<file path="src/rtl/rename_ckpt_stage_pkg.sv">
// Shared types and sizing for the checkpointed rename stage.
// Sizes are fixed here (16 arch regs, 64 phys regs, 4 checkpoints) so every file agrees on widths.
package rename_ckpt_stage_pkg;

  localparam int unsigned NumArchReg = 16;
  localparam int unsigned NumPhysReg = 64;
  localparam int unsigned NumCkpt    = 4;
  localparam int unsigned Aw         = $clog2(NumArchReg);
  localparam int unsigned Pw         = $clog2(NumPhysReg);
  localparam int unsigned Cw         = $clog2(NumCkpt);

  typedef logic [Aw-1:0] arch_reg_t;
  typedef logic [Pw-1:0] phys_reg_t;
  typedef logic [Cw-1:0] ckpt_id_t;
  // One extra bit so full and empty are distinguishable.
  typedef logic [Pw:0]   fl_ptr_t;
  typedef logic [Cw:0]   ckpt_ptr_t;
  typedef phys_reg_t [NumArchReg-1:0] map_t;

  typedef struct packed {
    arch_reg_t src1;
    arch_reg_t src2;
    arch_reg_t dest;
    logic      w_v;
    logic      branch;
  } rename_req_t;

  typedef struct packed {
    phys_reg_t src1;
    phys_reg_t src2;
    phys_reg_t dest;
    phys_reg_t freed;
    ckpt_id_t  ckpt_id;
  } rename_rsp_t;

  typedef struct packed {
    map_t    lut;
    fl_ptr_t rd_ptr;
  } ckpt_entry_t;

  function automatic map_t identity_map();
    map_t m;
    for (int i = 0; i < NumArchReg; i++) m[i] = phys_reg_t'(i);
    return m;
  endfunction

endpackage

</file>
<file path="src/rtl/rename_freelist.sv">
// Circular free list of physical registers.
// Ports: alloc_i pops the head, load_i overwrites the read pointer (recovery, wins over alloc_i),
// push_i appends a register returned at commit. head_o is the next register to hand out,
// rd_ptr_o the current read pointer and free_cnt_o the number of free entries.
module rename_freelist
  import rename_ckpt_stage_pkg::*;
(
  input  logic      clk_i,
  input  logic      reset_i,
  input  logic      alloc_i,
  input  logic      load_i,
  input  fl_ptr_t   load_ptr_i,
  input  logic      push_i,
  input  phys_reg_t push_data_i,
  output phys_reg_t head_o,
  output fl_ptr_t   rd_ptr_o,
  output fl_ptr_t   free_cnt_o
);

  phys_reg_t fl_q [NumPhysReg];
  fl_ptr_t   rd_ptr_q, rd_ptr_d, wr_ptr_q;

  always_comb begin
    rd_ptr_d = rd_ptr_q;
    if (load_i) begin
      rd_ptr_d = load_ptr_i;
    end else if (alloc_i) begin
      rd_ptr_d = rd_ptr_q + fl_ptr_t'(1);
    end
  end

  // Entries past NumPhysReg-NumArchReg hold don't-care values; they are written before being read.
  always_ff @(posedge clk_i or posedge reset_i) begin
    if (reset_i) begin
      for (int k = 0; k < NumPhysReg; k++) fl_q[k] <= phys_reg_t'(NumArchReg + k);
      rd_ptr_q <= '0;
      wr_ptr_q <= fl_ptr_t'(NumPhysReg - NumArchReg);
    end else begin
      rd_ptr_q <= rd_ptr_d;
      if (push_i) begin
        fl_q[wr_ptr_q[Pw-1:0]] <= push_data_i;
        wr_ptr_q               <= wr_ptr_q + fl_ptr_t'(1);
      end
    end
  end

  assign head_o     = fl_q[rd_ptr_q[Pw-1:0]];
  assign rd_ptr_o   = rd_ptr_q;
  assign free_cnt_o = wr_ptr_q - rd_ptr_q;

  // Only registers that were allocated are ever returned, so the list cannot overfill.
  assert property (@(posedge clk_i) disable iff (reset_i)
                   free_cnt_o <= fl_ptr_t'(NumPhysReg - NumArchReg));

endmodule

</file>
<file path="src/rtl/rename_ckpt_stage.sv">
// Single-issue rename stage with per-branch checkpoints.
// Ports: dec_* (decoded instruction in, dec_ready_o back-pressure), ren_* (registered renamed
// instruction with valid/ready), commit_* (in-order retirement updating committed state),
// resolve_* (branch resolution, any order) and flush_i (restore committed state).
// Build option RENAME_ZERO_REG_EN: arch reg 0 is hardwired to phys 0 and never renamed.
module rename_ckpt_stage
  import rename_ckpt_stage_pkg::*;
(
  input  logic          clk_i,
  input  logic          reset_i,
  input  logic          dec_v_i,
  output logic          dec_ready_o,
  input  logic [Aw-1:0] dec_src1_i,
  input  logic [Aw-1:0] dec_src2_i,
  input  logic [Aw-1:0] dec_dest_i,
  input  logic          dec_w_v_i,
  input  logic          dec_branch_i,
  output logic          ren_v_o,
  input  logic          ren_ready_i,
  output logic [Pw-1:0] ren_src1_o,
  output logic [Pw-1:0] ren_src2_o,
  output logic [Pw-1:0] ren_dest_o,
  output logic [Pw-1:0] ren_freed_o,
  output logic [Cw-1:0] ren_ckpt_id_o,
  input  logic          commit_v_i,
  input  logic          commit_w_v_i,
  input  logic [Aw-1:0] commit_dest_arch_i,
  input  logic [Pw-1:0] commit_dest_phys_i,
  input  logic [Pw-1:0] commit_freed_i,
  input  logic          resolve_v_i,
  input  logic          resolve_mispred_i,
  input  logic [Cw-1:0] resolve_ckpt_id_i,
  input  logic          flush_i
);

  map_t        spec_lut_q, spec_lut_d, cm_lut_q, cm_lut_d;
  fl_ptr_t     cm_rd_ptr_q, cm_rd_ptr_d;
  ckpt_entry_t ckpt_q [NumCkpt];
  logic [NumCkpt-1:0] done_q, done_d;
  ckpt_ptr_t   head_q, head_d, tail_q, tail_d, ckpt_cnt;
  ckpt_id_t    head_idx, tail_idx;
  logic        ren_v_q, ren_v_d;
  rename_rsp_t ren_q, ren_d;
  rename_req_t req;

  logic        mispred, accept, alloc, commit_w, fl_load, dest_zero, commit_zero;
  fl_ptr_t     fl_rd_ptr, free_cnt, fl_load_ptr;
  phys_reg_t   fl_head;

  assign req = '{src1: dec_src1_i, src2: dec_src2_i, dest: dec_dest_i,
                 w_v: dec_w_v_i, branch: dec_branch_i};

`ifdef RENAME_ZERO_REG_EN
  assign dest_zero   = (req.dest == '0);
  assign commit_zero = (commit_dest_arch_i == '0);
`else
  assign dest_zero   = 1'b0;
  assign commit_zero = 1'b0;
`endif

  assign mispred  = resolve_v_i & resolve_mispred_i;
  assign head_idx = head_q[Cw-1:0];
  assign tail_idx = tail_q[Cw-1:0];
  assign ckpt_cnt = tail_q - head_q;

  // Deliberately independent of w_v/branch so ready never waits on decode fields.
  assign dec_ready_o = (!ren_v_q | ren_ready_i) & (free_cnt != '0) &
                       (ckpt_cnt != ckpt_ptr_t'(NumCkpt)) & !flush_i & !mispred;
  assign accept   = dec_v_i & dec_ready_o;
  assign alloc    = accept & req.w_v & !dest_zero;
  assign commit_w = commit_v_i & commit_w_v_i & !commit_zero;

  rename_freelist u_freelist (
    .clk_i       (clk_i),
    .reset_i     (reset_i),
    .alloc_i     (alloc),
    .load_i      (fl_load),
    .load_ptr_i  (fl_load_ptr),
    .push_i      (commit_w),
    .push_data_i (commit_freed_i),
    .head_o      (fl_head),
    .rd_ptr_o    (fl_rd_ptr),
    .free_cnt_o  (free_cnt)
  );

  always_comb begin
    cm_lut_d    = cm_lut_q;
    cm_rd_ptr_d = cm_rd_ptr_q;
    if (commit_w) begin
      cm_lut_d[commit_dest_arch_i] = commit_dest_phys_i;
      cm_rd_ptr_d                  = cm_rd_ptr_q + fl_ptr_t'(1);
    end
  end

  // Flush restores the committed state including this cycle's commit.
  always_comb begin
    spec_lut_d  = spec_lut_q;
    fl_load     = 1'b0;
    fl_load_ptr = cm_rd_ptr_d;
    if (flush_i) begin
      spec_lut_d = cm_lut_d;
      fl_load    = 1'b1;
    end else if (mispred) begin
      spec_lut_d  = ckpt_q[resolve_ckpt_id_i].lut;
      fl_load     = 1'b1;
      fl_load_ptr = ckpt_q[resolve_ckpt_id_i].rd_ptr;
    end else if (alloc) begin
      spec_lut_d[req.dest] = fl_head;
    end
  end

  always_comb begin
    head_d = head_q;
    tail_d = tail_q;
    done_d = done_q;
    if ((ckpt_cnt != '0) && done_q[head_idx]) begin
      head_d           = head_q + ckpt_ptr_t'(1);
      done_d[head_idx] = 1'b0;
    end
    if (flush_i) begin
      head_d = '0;
      tail_d = '0;
      done_d = '0;
    end else if (mispred) begin
      // Keep the mispredicted checkpoint, drop all younger ones; it is resolved, so mark it done
      // and let the head retire it.
      tail_d = head_q + ckpt_ptr_t'(ckpt_id_t'(resolve_ckpt_id_i - head_idx)) + ckpt_ptr_t'(1);
      done_d[resolve_ckpt_id_i] = 1'b1;
    end else begin
      if (resolve_v_i) done_d[resolve_ckpt_id_i] = 1'b1;
      if (accept & req.branch) begin
        done_d[tail_idx] = 1'b0;
        tail_d           = tail_q + ckpt_ptr_t'(1);
      end
    end
  end

  always_comb begin
    ren_v_d = ren_v_q;
    ren_d   = ren_q;
    if (flush_i | mispred) begin
      ren_v_d = 1'b0;
    end else if (accept) begin
      ren_v_d       = 1'b1;
      ren_d.src1    = spec_lut_q[req.src1];
      ren_d.src2    = spec_lut_q[req.src2];
      ren_d.dest    = alloc ? fl_head : '0;
      ren_d.freed   = alloc ? spec_lut_q[req.dest] : '0;
      ren_d.ckpt_id = req.branch ? tail_idx : '0;
    end else if (ren_ready_i) begin
      ren_v_d = 1'b0;
    end
  end

  always_ff @(posedge clk_i or posedge reset_i) begin
    if (reset_i) begin
      spec_lut_q  <= identity_map();
      cm_lut_q    <= identity_map();
      cm_rd_ptr_q <= '0;
      head_q      <= '0;
      tail_q      <= '0;
      done_q      <= '0;
      ren_v_q     <= 1'b0;
      ren_q       <= '0;
    end else begin
      spec_lut_q  <= spec_lut_d;
      cm_lut_q    <= cm_lut_d;
      cm_rd_ptr_q <= cm_rd_ptr_d;
      head_q      <= head_d;
      tail_q      <= tail_d;
      done_q      <= done_d;
      ren_v_q     <= ren_v_d;
      ren_q       <= ren_d;
    end
  end

  // Snapshot is the post-rename state, so a branch that writes a register keeps its own mapping.
  always_ff @(posedge clk_i) begin
    if (accept & req.branch) begin
      ckpt_q[tail_idx] <= '{lut: spec_lut_d, rd_ptr: fl_rd_ptr + fl_ptr_t'(alloc)};
    end
  end

  assign ren_v_o       = ren_v_q;
  assign ren_src1_o    = ren_q.src1;
  assign ren_src2_o    = ren_q.src2;
  assign ren_dest_o    = ren_q.dest;
  assign ren_freed_o   = ren_q.freed;
  assign ren_ckpt_id_o = ren_q.ckpt_id;

endmodule

</file>
<file path="config.mk">
export PLATFORM = asap7
export DESIGN_NAME = rename_ckpt_stage
export DESIGN_NICKNAME = d
export VERILOG_FILES = /design/src/rtl/rename_ckpt_stage_pkg.sv /design/src/rtl/rename_freelist.sv /design/src/rtl/rename_ckpt_stage.sv
export SDC_FILE = /design/constraint.sdc
export NUM_CORES = 2
export LEC_CHECK = 0
export ABC_AREA = 1
export BUFFER_PORTS_ARGS = -buffer_cell BUFx4_ASAP7_75t_R
export CAP_MARGIN = 20
export CORE_ASPECT_RATIO = 0.6
export CORE_MARGIN = 1
export CORE_UTILIZATION = 50
export CORNER = BC
export DETAILED_ROUTE_END_ITERATION = 6
export PLACE_DENSITY_LB_ADDON = 0.05
export SLEW_MARGIN = 0
export SYNTH_ARGS = -nofsm -noshare
export SYNTH_HDL_FRONTEND = slang
export SYNTH_SLANG_ARGS = --single-unit
</file>
<file path="constraint.sdc">
# times in ps, capacitances in fF
create_clock -name clk_i -period 2840 [get_ports clk_i]
set_input_delay 284 -clock clk_i [delete_from_list [all_inputs] [get_ports clk_i]]
set_output_delay 284 -clock clk_i [all_outputs]
set_load 1 [all_outputs]
</file>
==> flow_summary.toml <==
[status]
status = "finished, violations left"
violations = "slew limit"

[synthesis]
synthDistinctLibCells = 40
netlist_area_sq_um = 830
synthCells = 6101
ys_seq_area_frac = 0.434
yosysWarnings = 1
ys_async_sr_fraction = 0.606
synth_area_leaders = "DFFASRHQNx1, DFFHQNx1, AOI21x1, NOR2x1, NAND2x1"
yosys_most_used_dff = "DFFASRHQNx1"
synth_common_cells = "NOR2x1, INVx1, AOI21x1, DFFASRHQNx1, NAND2x1"
yosysMostFrequentCell = "NOR2x1"
ys_ff_latch = 1046
synth_largest_area_cell = "DFFASRHQNx1"
synth_top_area_share = 0.289
syn_avg_cell_area_sq_um = 0.136

[clock_network]
h-tree-depth = 2
ctsLongestPathBuffers = 3
ctsResizeCount = 0
cts.sinks = 1046
hold_buffers = 0
cts_buffers = 51
clkTransAtPathRegs_ps = 15
postCtsSetupBuffers = 0
cts_root_buffer = "BUFx16f"
clock_latency_ps = 82
cts_tree = "done"

[sta]
tns_ps = 0
fin_crit_sh = 0.254
drv_slew = 39
skew_ps = 11.6
finalCriticalPeriod_ps = 722
rsz0062_at_grt = "no"
slew_headroom = -0.0927
tightest_slew_ps = 350
setup_viol = 0
hold_viol_final = 0
max_freq_mhz = 1380

[setup_path]
start_kind = "input port"
worstSetupPathType = "input port to flip-flop"
r2r_end = "ckpt_q[3][47]"
cp.buffers_inverters = 4
crit_arrival_ps = 782
worst-path-stages = 12
r2r_cells = 14
rr_startpoint = "u_freelist.rd_ptr_o[0]"
cp_slowest_stage_delay_ps = 77
critical_path.top_delay_family = "simple AND/OR/NAND/NOR gates"
worst_path_max_delay_cell = "AND3x4"
reg2reg_slack_ps = 2173
setup.worst_path.end = "ckpt_q[3][88]"
cp_data_required_time_ps = 2899
cp-end-kind = "flip-flop"
critPathLaunch = "resolve_v_i"
crit_fanout = 80
cp_cell_sequence = "BUFx4 > AND2x2 > NOR2x2 > OAI21x1 > INVx1 > OAI21x1 > NOR3x2 > AND3x4 > BUFx6f > BUFx6f > NOR2x1 > AOI21x1"

[die]
ios = 69
core_area_sq_mm = 0.00165
rows = 116
die_w_um = 54.6
die_area_sq_mm = 0.00183
die_h_um = 33.6
start_util = 0.505

[detailed_routing]
via_per_inst = 8.31
drtIter0Drc = 1352
drc = 0
wl_per_cell_um = 3.07
antenna_left = 0
vias = 56900
routed_wl_mm = 21.0
first_pass_iters = 4

[global_route]
grt-ovfl-total = 0
grtUsageTotal = 0.135
use_m4 = 0.0435
busiest_layer = "M2"
grt_pass1_vias = 47300
m3_usage = 0.224
use_m2 = 0.390
grt_max_degree = 106
grt_pass1_wl_mm = 30.3

[power_and_ir_drop]
peakVddDrop_v = 0.00131
leakage_nw = 440
power_mw = 2.45
p_per_area_mw_per_mm2 = 2810

[cells_and_area]
fin_nets = 6489
final_area_sq_um = 872
drive_gt1_frac = 0.122
area_growth_pct = 5.00
stdcell_count = 6841
num_antenna_cells = 0

[min_path]
hp-start = "ren_dest_o[2]"
min_path_type = "flip-flop to flip-flop"

[placed_design]
hpwlAfterDp_mm = 13.2
dp_cells = 6740
port_buffers = 68
dpl-instance-area_sq_um = 843
gp_congestion = 0.606

[run]
drv_cap = 0
==> cell usage in the layout, fill, tap and decap left out, drive strengths merged, types with 3 or more instances in the layout <==
master and n:
AO22 240, CKINVDC 3, NAND2 591, XOR2 20, AND4 5, NOR2 804, BUF 196, OAI21 217
DFFASRHQN 634, OA21 445, AOI22 5, AO221 91, DFFHQN 412, AND3 46, OAI22 18, AO21 412
XNOR2 6, INV 810, NOR3 27, TIEHI 634, AND2 51, AO32 15, AOI211 16, NAND3 67
AOI21 720
==> metal layers <==
metal  wire length [um]  part of all wire
M5                  246             0.012
M3                 8500              0.41
M7                    0                 0
M2                 9460              0.45
M4                 2760              0.13
M6                    8           0.00038
==> how the worst min path moves through the flow <==
stage	to	slack [ps]	cells after the start
after floorplan	ren_dest_o[0]	37	1
after global placement	ren_dest_o[0]	38	1
after detailed placement	ren_dest_o[2]	38	1
after CTS	ren_dest_o[2]	39	1
after global routing	ren_dest_o[0]	39	1
final	ren_dest_o[2]	38	1
==> power by group <==
part           switching [mW]  total, mW  internal [mW]
clock network           0.209      0.472          0.263
registers               0.111      0.973          0.861
logic                   0.591       1.01          0.414
total                   0.912       2.45           1.54
==> layout make-up <==
type                       instances  area (sq um)
clock buffer                      69          24.4
clock inverter                    27          3.15
fill                            8633           774
inverter                         786          34.7
multi-input combinational       3802           397
sequential                      1046           360
tap                              350          10.2
tie                              634          27.7
timing repair buffer             127          14.0
==> kinds of logic after synthesis <==
group                     Yosys count  share of synthesized area
AOI/OAI and AO/OA                2182                      0.294
and+or+nand+nor                  1594                      0.179
buffers and inverters            1252                     0.0882
DFF                              1046                      0.434
xor gates and xnor gates           26                    0.00502
other                               1                  0.0000527
==> state kept, by name (all words and copies together) (netlist names) <==
signal               count
head_q                   3
ren_freed_o              6
spec_lut_q              96
u_freelist.wr_ptr_q      7
done_q                   4
ren_src2_o               6
u_freelist.fl_q        384
ren_dest_o               6
u_freelist.rd_ptr_o      7
cm_lut_q                96
cm_rd_ptr_q              7
ren_ckpt_id_o            2
ren_src1_o               6
tail_q                   3
ren_v_o                  1
ckpt_q                 412
==> metrics by stage <==
stage	util	hold WS, ps	setup slack (ps)
finish	0.530	38.5	2118
global route	0.530	39.3	2117
global placement	0.512	38.1	2082
floorplan	-	36.9	631
detailed placement	0.513	38.4	2077
CTS	0.529	38.7	2127
(Power assumes the default switching activity.)
